## src/rtl/itlb_refill_pkg.sv

```systemverilog
// Shared definitions for the iTLB refill walker: FSM state encoding,
// PTE field positions and small PTE decode helpers.
package itlb_refill_pkg;

    typedef enum logic [2:0] {
        ST_IDLE  = 3'd0,
        ST_REQ   = 3'd1,
        ST_WAIT  = 3'd2,
        ST_FILL  = 3'd3,
        ST_FAULT = 3'd4,
        ST_DRAIN = 3'd5
    } itlb_state_e;

    // PTE layout: valid flag in the top bit, PPN in the low bits.
    localparam int PTE_VALID_BIT = 31;

    // Fault cause encoding reported on fault_cause.
    localparam logic CAUSE_INVALID = 1'b0;
    localparam logic CAUSE_TIMEOUT = 1'b1;

    function automatic logic pte_valid(input logic [31:0] pte);
        return pte[PTE_VALID_BIT];
    endfunction

endpackage

```

## src/rtl/itlb_refill.sv

```systemverilog
// iTLB refill walker: on a miss, reads one PTE from ptbr + 4*vpn, then either
// fills the iTLB or reports a page fault. A flushed or timed-out walk waits in
// DRAIN for the orphaned memory response so it can never be mistaken for the
// response of a later walk.
module itlb_refill
    import itlb_refill_pkg::*;
#(
    parameter int VPN_W   = 20,
    parameter int PPN_W   = 8,
    parameter int TIMEOUT = 255
) (
    input  logic             clk,
    input  logic             reset,
    input  logic             flush,
    input  logic             tlb_miss,
    input  logic [31:0]      miss_vaddr,
    input  logic [31:0]      ptbr,
    output logic             mem_req,
    output logic [31:0]      mem_addr,
    input  logic             mem_gnt,
    input  logic             mem_rvalid,
    input  logic [31:0]      mem_rdata,
    output logic             tlb_write,
    output logic [VPN_W-1:0] reg_logic_page,
    output logic [PPN_W-1:0] reg_physical_page,
    output logic             busy,
    output logic             page_fault,
    output logic             fault_cause
);

    localparam int CNT_W    = $clog2(TIMEOUT + 1);
    localparam int ADDR_PAD = 32 - VPN_W - 2;

    itlb_state_e      state_r;
    itlb_state_e      state_s;
    logic [CNT_W-1:0] cnt_r;
    logic [CNT_W-1:0] cnt_s;
    logic [CNT_W-1:0] cnt_inc_s;
    logic [VPN_W-1:0] vpn_r;
    logic [31:0]      walk_addr_s;
    logic             take_miss_s;
    logic             fill_s;
    logic             fault_s;
    logic             cause_s;

    logic             mem_req_r;
    logic [31:0]      mem_addr_r;
    logic             tlb_write_r;
    logic [VPN_W-1:0] logic_page_r;
    logic [PPN_W-1:0] phys_page_r;
    logic             busy_r;
    logic             page_fault_r;
    logic             fault_cause_r;

    // PTE reserved bits and the page offset play no part in the walk.
    logic             unused_s;
    assign unused_s = &{1'b0, mem_rdata[30:PPN_W], miss_vaddr[31-VPN_W:0]};

    // PTE address for the missing page, wrapping modulo 2^32.
    assign walk_addr_s = ptbr + {{ADDR_PAD{1'b0}}, miss_vaddr[31 -: VPN_W], 2'b00};
    assign cnt_inc_s   = cnt_r + {{(CNT_W-1){1'b0}}, 1'b1};

    // Next-state decode; flush overrides every transition except leaving DRAIN.
    always_comb begin
        state_s     = state_r;
        cnt_s       = cnt_r;
        take_miss_s = 1'b0;
        fill_s      = 1'b0;
        fault_s     = 1'b0;
        cause_s     = fault_cause_r;
        case (state_r)
            ST_IDLE: begin
                if (tlb_miss && !flush) begin
                    state_s     = ST_REQ;
                    take_miss_s = 1'b1;
                end else begin
                    state_s = ST_IDLE;
                end
            end
            ST_REQ: begin
                if (flush) begin
                    // Once granted a response is owed, so it must be drained.
                    state_s = mem_gnt ? ST_DRAIN : ST_IDLE;
                end else if (mem_gnt) begin
                    state_s = ST_WAIT;
                    cnt_s   = {CNT_W{1'b0}};
                end else begin
                    state_s = ST_REQ;
                end
            end
            ST_WAIT: begin
                if (flush) begin
                    // A response arriving with the flush is consumed right here.
                    state_s = mem_rvalid ? ST_IDLE : ST_DRAIN;
                end else if (mem_rvalid) begin
                    if (pte_valid(mem_rdata)) begin
                        state_s = ST_FILL;
                        fill_s  = 1'b1;
                    end else begin
                        state_s = ST_FAULT;
                        fault_s = 1'b1;
                        cause_s = CAUSE_INVALID;
                    end
                end else if (cnt_inc_s == CNT_W'(TIMEOUT)) begin
                    state_s = ST_FAULT;
                    fault_s = 1'b1;
                    cause_s = CAUSE_TIMEOUT;
                    cnt_s   = cnt_inc_s;
                end else begin
                    cnt_s = cnt_inc_s;
                end
            end
            ST_FILL: begin
                state_s = ST_IDLE;
            end
            ST_FAULT: begin
                // A timed-out request still has a response in flight.
                if (fault_cause_r == CAUSE_TIMEOUT) begin
                    state_s = ST_DRAIN;
                end else begin
                    state_s = ST_IDLE;
                end
            end
            ST_DRAIN: begin
                if (mem_rvalid) begin
                    state_s = ST_IDLE;
                end else begin
                    state_s = ST_DRAIN;
                end
            end
            default: begin
                state_s = ST_IDLE;
                cnt_s   = {CNT_W{1'b0}};
            end
        endcase
    end

    // State, walk context and output registers, all cleared by reset.
    always_ff @(posedge clk) begin
        if (reset) begin
            state_r       <= ST_IDLE;
            cnt_r         <= {CNT_W{1'b0}};
            vpn_r         <= {VPN_W{1'b0}};
            mem_req_r     <= 1'b0;
            mem_addr_r    <= 32'h0000_0000;
            tlb_write_r   <= 1'b0;
            logic_page_r  <= {VPN_W{1'b0}};
            phys_page_r   <= {PPN_W{1'b0}};
            busy_r        <= 1'b0;
            page_fault_r  <= 1'b0;
            fault_cause_r <= 1'b0;
        end else begin
            state_r      <= state_s;
            cnt_r        <= cnt_s;
            mem_req_r    <= (state_s == ST_REQ);
            busy_r       <= (state_s != ST_IDLE);
            tlb_write_r  <= fill_s;
            page_fault_r <= fault_s;
            if (take_miss_s) begin
                vpn_r      <= miss_vaddr[31 -: VPN_W];
                mem_addr_r <= walk_addr_s;
            end else begin
                vpn_r      <= vpn_r;
                mem_addr_r <= mem_addr_r;
            end
            if (fill_s) begin
                logic_page_r <= vpn_r;
                phys_page_r  <= mem_rdata[PPN_W-1:0];
            end else begin
                logic_page_r <= logic_page_r;
                phys_page_r  <= phys_page_r;
            end
            if (fault_s) begin
                fault_cause_r <= cause_s;
            end else begin
                fault_cause_r <= fault_cause_r;
            end
        end
    end

    // A flush landing in the FILL/FAULT cycle withdraws that cycle's strobe.
    assign tlb_write         = tlb_write_r & ~flush;
    assign page_fault        = page_fault_r & ~flush;
    assign mem_req           = mem_req_r;
    assign mem_addr          = mem_addr_r;
    assign reg_logic_page    = logic_page_r;
    assign reg_physical_page = phys_page_r;
    assign busy              = busy_r;
    assign fault_cause       = fault_cause_r;

endmodule

```

## config.mk

```make
export PLATFORM = ihp-sg13g2
export DESIGN_NAME = itlb_refill
export DESIGN_NICKNAME = d
export VERILOG_FILES = /design/src/rtl/itlb_refill_pkg.sv /design/src/rtl/itlb_refill.sv
export SDC_FILE = /design/constraint.sdc
export NUM_CORES = 1
export LEC_CHECK = 0
export ABC_AREA = 1
export BUFFER_PORTS_ARGS = -buffer_cell sg13g2_buf_4
export CORE_MARGIN = 17
export CORE_UTILIZATION = 45
export DETAILED_ROUTE_END_ITERATION = 12
export GPL_ROUTABILITY_DRIVEN = 0
export PLACE_DENSITY = 0.71
export SYNTH_ARGS = -nofsm -noshare
export SYNTH_HDL_FRONTEND = slang
export SYNTH_SLANG_ARGS = --single-unit
```

## constraint.sdc

```tcl
create_clock -name clk -period 2.75 [get_ports clk]
set_input_delay 0.275 -clock clk [delete_from_list [all_inputs] [get_ports clk]]
set_output_delay 0.275 -clock clk [all_outputs]
set_load 0.05 [all_outputs]
```

==> results list, run 1 <==
* Endpoint type of the worst setup path: flip-flop
- In this run the deepest clock path goes through 2 buffers.
- Arrival time worst endpoint: 2110 ps
- Tap insertion was completed with 0 tapcells.
- Aggregate negative setup slack: 0 ps
- Mean instance size in the synthesized netlist: 14.8 sq um
- Ant. Diodes: 0
- Placed wire-length estimate: 14,800 um
- Between clock sinks in the finished design, the worst skew comes to 6.95 ps.
* Root cell of the clock tree: buf_8
- The count of final hold-check violations was 0.
* Insertion delay of the later-clocked pin in the worst-skew pair: 300 ps
* Largest delay contributor family on the critical path: simple AND/OR/NAND/NOR gates
- In this run the tightest slew margin relative to its limit is 89.5%.
- In the final layout, flip-flops and latches occupy 4700 sq um.
- Remaining number of nets flagged by the antenna check after routing: 0
* Die W: 177 um
- IR analysis of the VDD net gives a maximum drop of 6870 uV.
- Row cnt: 37
* Area leader, netlist: dfrbpq_1
- The synthesized netlist contains 27 unique library cells.
* Via count normalized by instance count: 5.09
- Maximum fanout along the worst path: 4
- Die area: 31,400 sq um
- Nets@finish: 980
* Outcome: complete, but fails checks
- Global-route usage over all layers: 7.86%
- Core footprint: 19,900 sq um
- Register bit total from synthesis: 96
- Setup violations, final: 0
- Cell with the most instances after synthesis: a21oi_1
- Overall die height: 177 um
- CTS built an H-tree with a depth of 4.
* Buffer and inverter count on the worst path: 1
- Drc violations: 0
- At the worst endpoint, the required time is 2920 ps.
* Standard cell area after detailed placement: 11,800 sq um
- Summed over all cells, the static leakage comes to 0.546 uW.
- Top-level port count: 167
- TritonCTS created 17 clock buffers.
* Port Buf Inserts: 131
- # clock sinks: 96
- Overall overflow remaining after global route: 0
- Area grow syn2layout: 36.4%
- For this run, the top clock speed supported by timing is 0.516 GHz.
- The filler cells instantiated in the layout total 1,032.
* Post_cts resized: 0
- TritonCTS built the clock tree.
- With fillers left out, the area of the finished cells amounts to 12,600 sq um.
- After detailed routing, the average wire length per cell comes to 20.4 um.
- Total iterations of the first detailed-routing run: 4
* Final Cycle Share: 70.4%
- Post-CTS clock slew at the launch and capture registers of the worst setup and hold paths: 30 ps
* Total via count after detailed routing: 4,462
- For the finished layout, the period the worst path requires is 1940 ps.
* Drt initial violations: 157
* Fraction of final layout cells with drive strength greater than 1: 20.1%
- At the pin with the least slew margin, the transition time is 263 ps.
- For this run, the number of Yosys warnings is 1.
* Wire length after detailed routing: 17,800 um
* Antenna violations before repair: 0
* Initial Util: 46.2%
- Dividing total power by cell area gives a power density of 291 nW/um^2.
- Worst min-delay path category: input pin to flip-flop
* Worst setup SP type: input pin
* Area of the multi-input gates: 3720 sq um
* Sequential area share after synthesis: 51.0%
- Pins over their slew limit: 0
- Entering global routing, the biggest net connects 17 pins.
- Buffers inserted to repair hold after CTS numbered 0.
- For this run, the leading register cell type out of synthesis is dfrbpq_1.
* Crit-path max cell delay: 160 ps
- The synthesized design devotes to its leading area cell type 51.0% of total area.
- Vias in the first global route: 4,582
* Max Cap Viol: 0
- The critical path is of the input pin to flip-flop type.
- Mapped Cells: 624
- The number of max-fanout violations in the final report came to 1.
* Failing checks: fanout limit
* Leading cell types by count after synthesis: 100 x a21oi_1, 96 x dfrbpq_1, 96 x inv_1, 90 x o21ai_1, 68 x nand2_1
* Wire length of the first global-routing pass: 28,300 um
- After clock tree synthesis, the setup repair step added 0 buffers.
- Top post-synthesis cells by area: dfrbpq_1 51%, a21oi_1 9.8%, o21ai_1 8.9%
- Cell repeated most along the worst path: nand2_2
- Setup repair after global routing left no endpoint under its margin.
- The slowest stage of the critical path is the o21ai_1 cell.
- After synthesis the cells add up to 9220 sq um.
==> report_power, final <==
group	internal, uW	total [uW]	switching (uW)
Sequential	1970	1990	23.0
Clock	870	1280	406
Combinational	159	392	233
Total	3000	3660	662
==> flip-flops by register name, indices dropped and copies added, names as in the netlist <==
signal             flops
busy                   1
cnt_r                  8
fault_cause            1
mem_addr              32
mem_req                1
page_fault_r           1
reg_logic_page        20
reg_physical_page      8
state_r                3
tlb_write_r            1
vpn_r                 20
==> through the flow <==
| step | instances | worst slack (ps) | utilization [%] | total power [uW] | hold WS (ps) |
|---|---|---|---|---|---|
| 3_3_place_gp | 859 | 566 | 59.3 | 2390 | 273 |
| 4_1_cts | 876 | 831 | 63.0 | 3690 | 111 |
| 6_report | 876 | 813 | 63.0 | 3660 | 126 |
| 5_1_grt | 876 | 620 | 63.0 | 3780 | 107 |
| 3_5_place_dp | 859 | 512 | 59.3 | 2400 | 279 |
| 2_1_floorplan | 719 | 812 | - | 2250 | 264 |
==> path summary, 6_finish.rpt <==
path	startpoint	endpoint	slack, ps	depth (start not counted)
max reg2reg	cnt_r[1]	busy	1190	12
min	reset	cnt_r[1]	130	2
min reg2reg	reg_logic_page[7]	reg_logic_page[7]	290	2
max	miss_vaddr[12]	mem_addr[28]	810	27
==> cells by family after synthesis <==
kind of cell           after synthesis  synth area share [%]
AND/OR/NAND/NOR                    177                  16.1
other                                1                0.0788
flip-flops                          96                  51.0
AO/OA/AOI/OAI                      196                  19.6
XOR/XNOR                            30                  4.73
buffers and inverters              124                  8.49
==> routing by layer <==
metal	part of all wire (%)	wire (um)	track usage, %	up-vias
Metal1	-	-	-	2500
Metal2	55	9730	19.6	1898
Metal3	44	7830	12.6	64
Metal4	1.5	266	0	0
Metal5	0	0	0	-
==> placed cells by master, fill, tap and decap left out, drive strengths merged <==
cell	synthesis	layout
a21o	2	2
a21oi	103	103
a22oi	1	1
and3	2	2
buf	28	185
dfrbpq	96	96
inv	96	96
nand2	89	89
nand2b	13	13
nand3	11	11
nand4	1	1
nor2	34	34
nor2b	12	12
nor3	10	10
nor4	1	1
o21ai	90	90
or2	3	3
or3	1	1
tiehi	1	96
xnor2	19	19
xor2	11	11
==> final cells by class <==
type,instances,share of cell area (%)
timing repair buffer,168,17.3
clock buffer,17,5.96
inverter,96,4.16
sequential,96,37.4
multi-input combinational,403,29.6
tie,96,5.54
(Power assumes the default switching activity.)
==> run 2: changes to the inputs <==
--- a/config.mk
+++ b/config.mk
@@ -5,7 +5,7 @@
 export SDC_FILE = /design/constraint.sdc
 export NUM_CORES = 1
 export LEC_CHECK = 0
-export ABC_AREA = 1
+export ABC_AREA = 0
 export BUFFER_PORTS_ARGS = -buffer_cell sg13g2_buf_4
 export CORE_MARGIN = 17
 export CORE_UTILIZATION = 45
==> constraint.sdc (replaced) <==
create_clock -name clk -period 1.9 [get_ports clk]
set_input_delay 0.19 -clock clk [delete_from_list [all_inputs] [get_ports clk]]
set_output_delay 0.19 -clock clk [all_outputs]
set_load 0.05 [all_outputs]
==> results list, run 2 <==
- The run finished, with violations left.
- The final reports fail on fanout limit.
- The slack of the worst reg-to-reg path was 380 ps (-810 ps).
- The worst-case vdd ir drop is 6540 uV (-4.7%).
* Number of warnings printed during yosys synthesis: 1 (unchanged)
* Ant. Diodes: 0 (unchanged)
- Cell with the most instances after synthesis: nand2_1
- The sink count of the clock tree was 96 (unchanged).
* Metal4 Routed Length: 306 um (+15%)
* Leading cell types in the layout, fill and taps excluded: 136 x nand2_1, 131 x buf_4, 96 x dfrbpq_1, 96 x tiehi, 89 x a21oi_1
* Post-CTS setup buffer count: 0 (unchanged)
- The number of synthesized register bits was 96 (unchanged).
* Number of max-fanout violations in the final report: 1 (unchanged)
- Path type of the worst setup path: input pin to flip-flop
- Gate power share: 11.3% (+0.6 points)
- The switching share of total power was 18.2% (+0.14 points).
* Max Cap Viol: 0 (unchanged)
- Total via count after detailed routing: 4,851 (+8.7%)
- The number of unique standard cell types used by synthesis came to 35 (+30%).
- The total congestion overflow was 0 (unchanged).
- The synthesized cell area came to 9820 sq um (+6.6%).
* Area leader, netlist: dfrbpq_1
- The part of the Yosys area used for sequential elements came to 47.9% (-3.2 points).
- The vertical die dimension came to 182 um (+2.6%).
- Top-level port count: 167 (unchanged)
- Leaving out fill and tap cells, the most frequent cell in the layout is nand2_1.
* Pin count of the biggest net entering global routing: 17 (unchanged)
* Placed wire-length estimate: 16,900 um (+14%)
- Maximum fanout along the worst path: 6 (+2)
- Row cnt: 38 (+2.7%)
- The final-layout setup total negative slack was 0 ps (unchanged).
- In the synthesized netlist the dominant register cell turns out to be dfrbpq_1.
- The first-pass detailed-route iteration total was 4 (unchanged).
* Inserted Clock Buffers: 17 (unchanged)
* Normalized max-slew margin: 77.9% (-12 points)
- Via count normalized by instance count: 5.47 (+7.4%)
* Root cell of the clock tree: buf_8
- The measured slew at the worst slew-check pin came to 554 ps (+291 ps).
- The initial antenna violation count is 0 (unchanged).
- The number of DRC violations after detailed-routing iteration 0 is 249 (+59%).
* Minimum clock period: 1520 ps
- The fraction of power consumed by the clock network was 34.8% (about the same).
- Port Buf Inserts: 131 (unchanged)
- The aggregate global-route resource usage is 8.48% (+0.62 points).
- The total of cells resized after clock tree synthesis is 0 (unchanged).
- The internal power consumption is 4340 uW (+45%).
- The critical path arrival came to 1690 ps (-420 ps).
- The placeable core region was 21,200 sq um (+6.2%).
- The first-pass GRT wire length is 32,700 um (+15%).
- For this run, the top clock speed supported by timing is 0.657 GHz.
- Setup violations, final: 0 (unchanged)
- Die area: 33,000 sq um (+5.3%)
- The final setup skew is 6.25 ps (-0.706 ps).
- The leakage component of the power was 0.590 uW (+8.1%).
* Initial Util: 46.4% (+0.19 points)
- The number of design rule violations left after detail routing is 0 (unchanged).
- Mean instance size in the synthesized netlist: 15.4 sq um (+4.4%)
- DRT Metal2 WL: 10,700 um (+10%)
- In the post-synthesis netlist, the biggest area contributors are dfrbpq_1 48%, nand2_1 10%, a21oi_1 8.2%.
- Power density cells: 405 nW/um^2 (+39%)
- Insertion delay of the later-clocked pin in the worst-skew pair: 290 ps (about the same)
- The share of the synthesized area in the top cell type is 47.9% (-3.2 points).
- The final net count came to 991 (+1.1%).
* Register share of total power: 53.9% (-0.5 points)
* Total of hold buffers inserted after clock tree synthesis: 0 (unchanged)
- Hold Vio Cnt, Final: 0 (unchanged)
* CTS H-Tree Depth: 4 (unchanged)
- Die W: 182 um (+2.6%)
* Detail-routed net length per standard cell: 22.8 um (+12%)
- The switching power of the nets is 967 uW (+46%).
- Leading cell types by count after synthesis: 136 x nand2_1, 96 x dfrbpq_1, 89 x a21oi_1, 53 x nor2_1, 34 x xnor2_1
- Area grow syn2layout: 33.2%
- The final wirelength came to 20,200 um (+13%).
- Final Cycle Share: 80.1%
- Worst setup SP type: input pin
* Critical Path RT: 2070 ps (-850 ps)
- Number of flip-flops in the largest register: 32 (unchanged)
* Clock Path Buffers: 2 (unchanged)
* Worst min-delay path category: input pin to flip-flop
- The number of nets with antenna violations after detailed routing was 0 (unchanged).
* Post-CTS clock slew at the launch and capture registers of the worst setup and hold paths: 30 ps (about the same)
* Vias in the first global route: 5,116 (+12%)
- The inserted tap cell count was 0 (unchanged).
- The max-slew violation count came to 0 (unchanged).
- Endpoint type of the worst setup path: flip-flop
- Hold WS: 52.2 ps (-74.2 ps)
- The ratio of cells with drive above 1 in the final layout is 18.7% (-1.4 points).
- Mapped Cells: 637 (+2.1%)
- Unrepaired setup endpoints after global routing: false
- Metal3 routed WL: 9170 um (+17%)
* CTS tree: built
## run 2: cell count changes in the layout (fill, tap and decap cells not counted), moves of 15 or more
cell,previous run,this run
inv_1,96,17
xnor2_1,19,34
nand2_1,68,136
nand2_2,21,2
nor2_1,32,53
o21ai_1,90,31
## run 2: worst paths after layout
check                 start              endpoint  depth (start not counted)
min reg2reg        vpn_r[5]     reg_logic_page[5]                          2
max reg2reg      state_r[1]  reg_physical_page[2]                          6
max          miss_vaddr[19]          mem_addr[28]                         12
min                   reset    reg_logic_page[14]                          2
## run 2: critical path, cell delays in order
cell and delay (ps):
buf_4 70, or2_1 110, o21ai_1 150, nor2_1 80, a221oi_1 250, nor2_2 110
a221oi_1 230, buf_8 140, buf_2 110, nor3_2 50, xnor2_1 100, a21oi_1 90
## run 2: area by class of cell
type	instances	area, sq um
clock buffer	17	749
inverter	17	92.5
multi-input combinational	478	4540
timing repair buffer	183	2300
sequential	96	4700
fill	1120	8080
tie	96	697
## run 2: cell families after synthesis
group / share of synthesized area [%]
compound gates: 13.7
buf+inv: 5.82
other cells: 0.0739
simple gates: 24.6
flops: 47.9
mux: 0.554
xor+xnor: 7.39
## run 2: per-layer routing
| metal | up-vias | part of all wire, % | global-route usage [%] |
|---|---|---|---|
| Metal5 | - | 0 | 0 |
| Metal2 | 2166 | 53 | 20.8 |
| Metal3 | 77 | 45 | 13.9 |
| Metal4 | 0 | 1.5 | 0 |
| Metal1 | 2608 | - | - |
## run 2: power groups by stage
stage          Combinational (uW)  Clock, uW  Sequential [uW]
2_1_floorplan                 299          0             2960
3_3_place_gp                  582          0             2880
3_5_place_dp                  596          0             2880
4_1_cts                       600       1890             2860
5_1_grt                       658       1970             2860
6_report                      600       1850             2860
## run 2: metrics by stage
step	cell area (sq um)	cells	worst slack, ps	utilization, %	total power, uW
2_1_floorplan	10500	732	327	-	3260
5_1_grt	13100	887	230	61.8	5490
6_report	13100	887	378	61.8	5300
3_5_place_dp	12300	870	80.9	58.3	3480
4_1_cts	13100	887	372	61.8	5340
3_3_place_gp	12300	870	106	58.3	3460
==> run 3: changes to the inputs <==
==> constraint.sdc (replaced) <==
create_clock -name clk -period 1.55 [get_ports clk]
set_input_delay 0.155 -clock clk [delete_from_list [all_inputs] [get_ports clk]]
set_output_delay 0.155 -clock clk [all_outputs]
set_load 0.05 [all_outputs]
==> results list, run 3 (synthesis results as in run 2) <==
- The number of top-level pins came to 167 (unchanged).
* Insertion delay of the later-clocked pin in the worst-skew pair: 300 ps (about the same)
- Total non-filler cell area in the finished layout: 13,400 sq um (+2.6%)
- The final setup skew came to 4.07 ps (-2.18 ps).
- Remaining number of nets flagged by the antenna check after routing: 0 (unchanged)
- The via count of the first global-routing pass is 5,401 (+5.6%).
* Normalized max-slew margin: 80.3% (+2.4 points)
* Drt initial violations: 253 (+1.6%)
* Ant. Diodes: 0 (unchanged)
- The final wirelength is 20,900 um (+3.3%).
- The maximum fanout encountered on the critical timing path is 5 (-1).
- Endpoint type of the worst setup path: flip-flop
- The routed length per placed instance came to 22.5 um (-1.4%).
* Area of the multi-input gates: 4550 sq um (+0.12%)
* Number of fill cells: 1,128 (+0.71%)
- Die area: 33,000 sq um (unchanged)
* Drc violations: 0 (unchanged)
- The inserted tap cell count came to 0 (unchanged).
- The post-CTS setup buffer count is 0 (unchanged).
* # clock sinks: 96 (unchanged)
* Outcome: complete, but fails checks
- Worst setup SP type: flip-flop
- Hold Vio Cnt, Final: 0 (unchanged)
- Highest achievable clock rate: 0.717 GHz
* Arrival time worst endpoint: 1580 ps (-110 ps)
* Worst Tran Pin Value: 494 ps (-60.0 ps)
* Antenna violations before repair: 0 (unchanged)
* Post-CTS clock slew at the launch and capture registers of the worst setup and hold paths: 30 ps (about the same)
- Cell depth of the worst flop-to-flop path: 8 (+2)
- The worst-case vdd ir drop was 8730 uV (+33%).
* Most common cell after layout, fill and taps aside: nand2_1
- The required time of the critical path is 1730 ps (-340 ps).
* Max Cap Viol: 0 (unchanged)
* Worst min-delay path category: input pin to flip-flop
* Initial Util: 46.4% (unchanged)
- Total iterations of the first detailed-routing run: 4 (unchanged)
* Setup violations, final: 0 (unchanged)
* Clock Path Buffers: 2 (unchanged)
- The number of vias per cell after detailed routing came to 5.44 (-0.58%).
- CTS H-Tree Depth: 4 (unchanged)
- The die width is 182 um (unchanged).
- The total congestion overflow was 0 (unchanged).
- Port Buf Inserts: 131 (unchanged)
- Core footprint: 21,200 sq um (unchanged)
- Sequential standard cell area: 4700 sq um (unchanged)
- Aggregate negative setup slack: 0 ps (unchanged)
* Overall die height: 182 um (unchanged)
* Standard cell area after detailed placement: 12,700 sq um (+2.7%)
- Path type of the worst setup path: flip-flop to flip-flop
- The total number of vias is 5,051 (+4.1%).
- The number of flip-flops under the largest register name is 32 (unchanged).
* Root cell of the clock tree: buf_8
- Minimum clock period: 1390 ps
- The leakage component of the power was 0.566 uW (-4.0%).
* Leading cell types in the layout, fill and taps excluded: 136 x nand2_1, 131 x buf_4, 96 x dfrbpq_1, 96 x tiehi, 89 x a21oi_1
* Inserted Clock Buffers: 17 (unchanged)
* Global-route usage over all layers: 8.86% (+0.38 points)
- Pin count of the biggest net entering global routing: 17 (unchanged)
* Pins over their slew limit: 0 (unchanged)
- Placed wire-length estimate: 17,400 um (+2.7%)
- The first-pass GRT wire length was 33,800 um (+3.6%).
* Hold depth: 3 (+1)
* Number of max-fanout violations in the final report: 1 (unchanged)
- Failing checks: fanout limit
- Fraction of final layout cells with drive strength greater than 1: 18.5% (-0.20 points)
- Power density cells: 488 nW/um^2 (+20%)
- Compared with the post-synthesis result, the final layout area differs by 36.6%.
* Final Cycle Share: 89.9%
- CTS tree: built
* Nets@finish: 1,033 (+4.2%)
- The placement row count is 38 (unchanged).
-- run 3: final timing paths --
kind | slack, ps | endpoint | start
min | 30 | reg_physical_page[6] | mem_rdata[6]
max | 160 | busy | cnt_r[6]
max reg2reg | 160 | busy | cnt_r[6]
min reg2reg | 290 | reg_logic_page[9] | vpn_r[9]
-- run 3: where the power goes --
| group | total, uW | switching [uW] | internal, uW |
|---|---|---|---|
| clock network | 2270 | 722 | 1540 |
| logic | 775 | 445 | 330 |
| registers | 3500 | 33.9 | 3470 |
| total | 6540 | 1200 | 5340 |
-- run 3: worst max-delay path: stages (launching register included) --
cell and delay, ps:
dfrbpq_1 210, and4_1 180, nand4_1 190, o21ai_1 290
nand2_1 110, o21ai_1 50, a21oi_1 80, nor2_1 80
or3_1 90
-- run 3: metal layers --
metal | wire length (um) | part of all wire [%] | track usage, % | up-vias
Metal1 | - | - | - | 2702
Metal2 | 11000 | 53 | 22.2 | 2245
Metal3 | 9350 | 45 | 14.1 | 104
Metal4 | 535 | 2.6 | 0 | 0
Metal5 | 0 | 0 | 0 | -
-- run 3: stage by stage --
| step | hold slack [ps] | cells | total power [uW] | worst slack (ps) | utilization (%) |
|---|---|---|---|---|---|
| detailed placement | 290 | 912 | 4300 | -132 | 59.8 |
| CTS | 2.50 | 929 | 6590 | 151 | 63.4 |
| floorplan | 261 | 732 | 3990 | 11.7 | - |
| global placement | 283 | 912 | 4280 | -93.8 | 59.8 |
| global route | 6.22 | 929 | 6760 | -0.518 | 63.4 |
| finish | 25.1 | 929 | 6540 | 156 | 63.4 |
-- run 3: what timing repair did --
action,in CTS,in global routing
resized for setup,0,1
endpoints found under the setup margin,0,1
hold buffers,0,0
-- run 3: area by class of cell --
type	count	share of cell area, %
inverters	17	0.690
multi-input cells	478	33.9
repair buffers	225	19.6
flip-flops and latches	96	35.0
tie cells	96	5.19
clock buffers	17	5.58
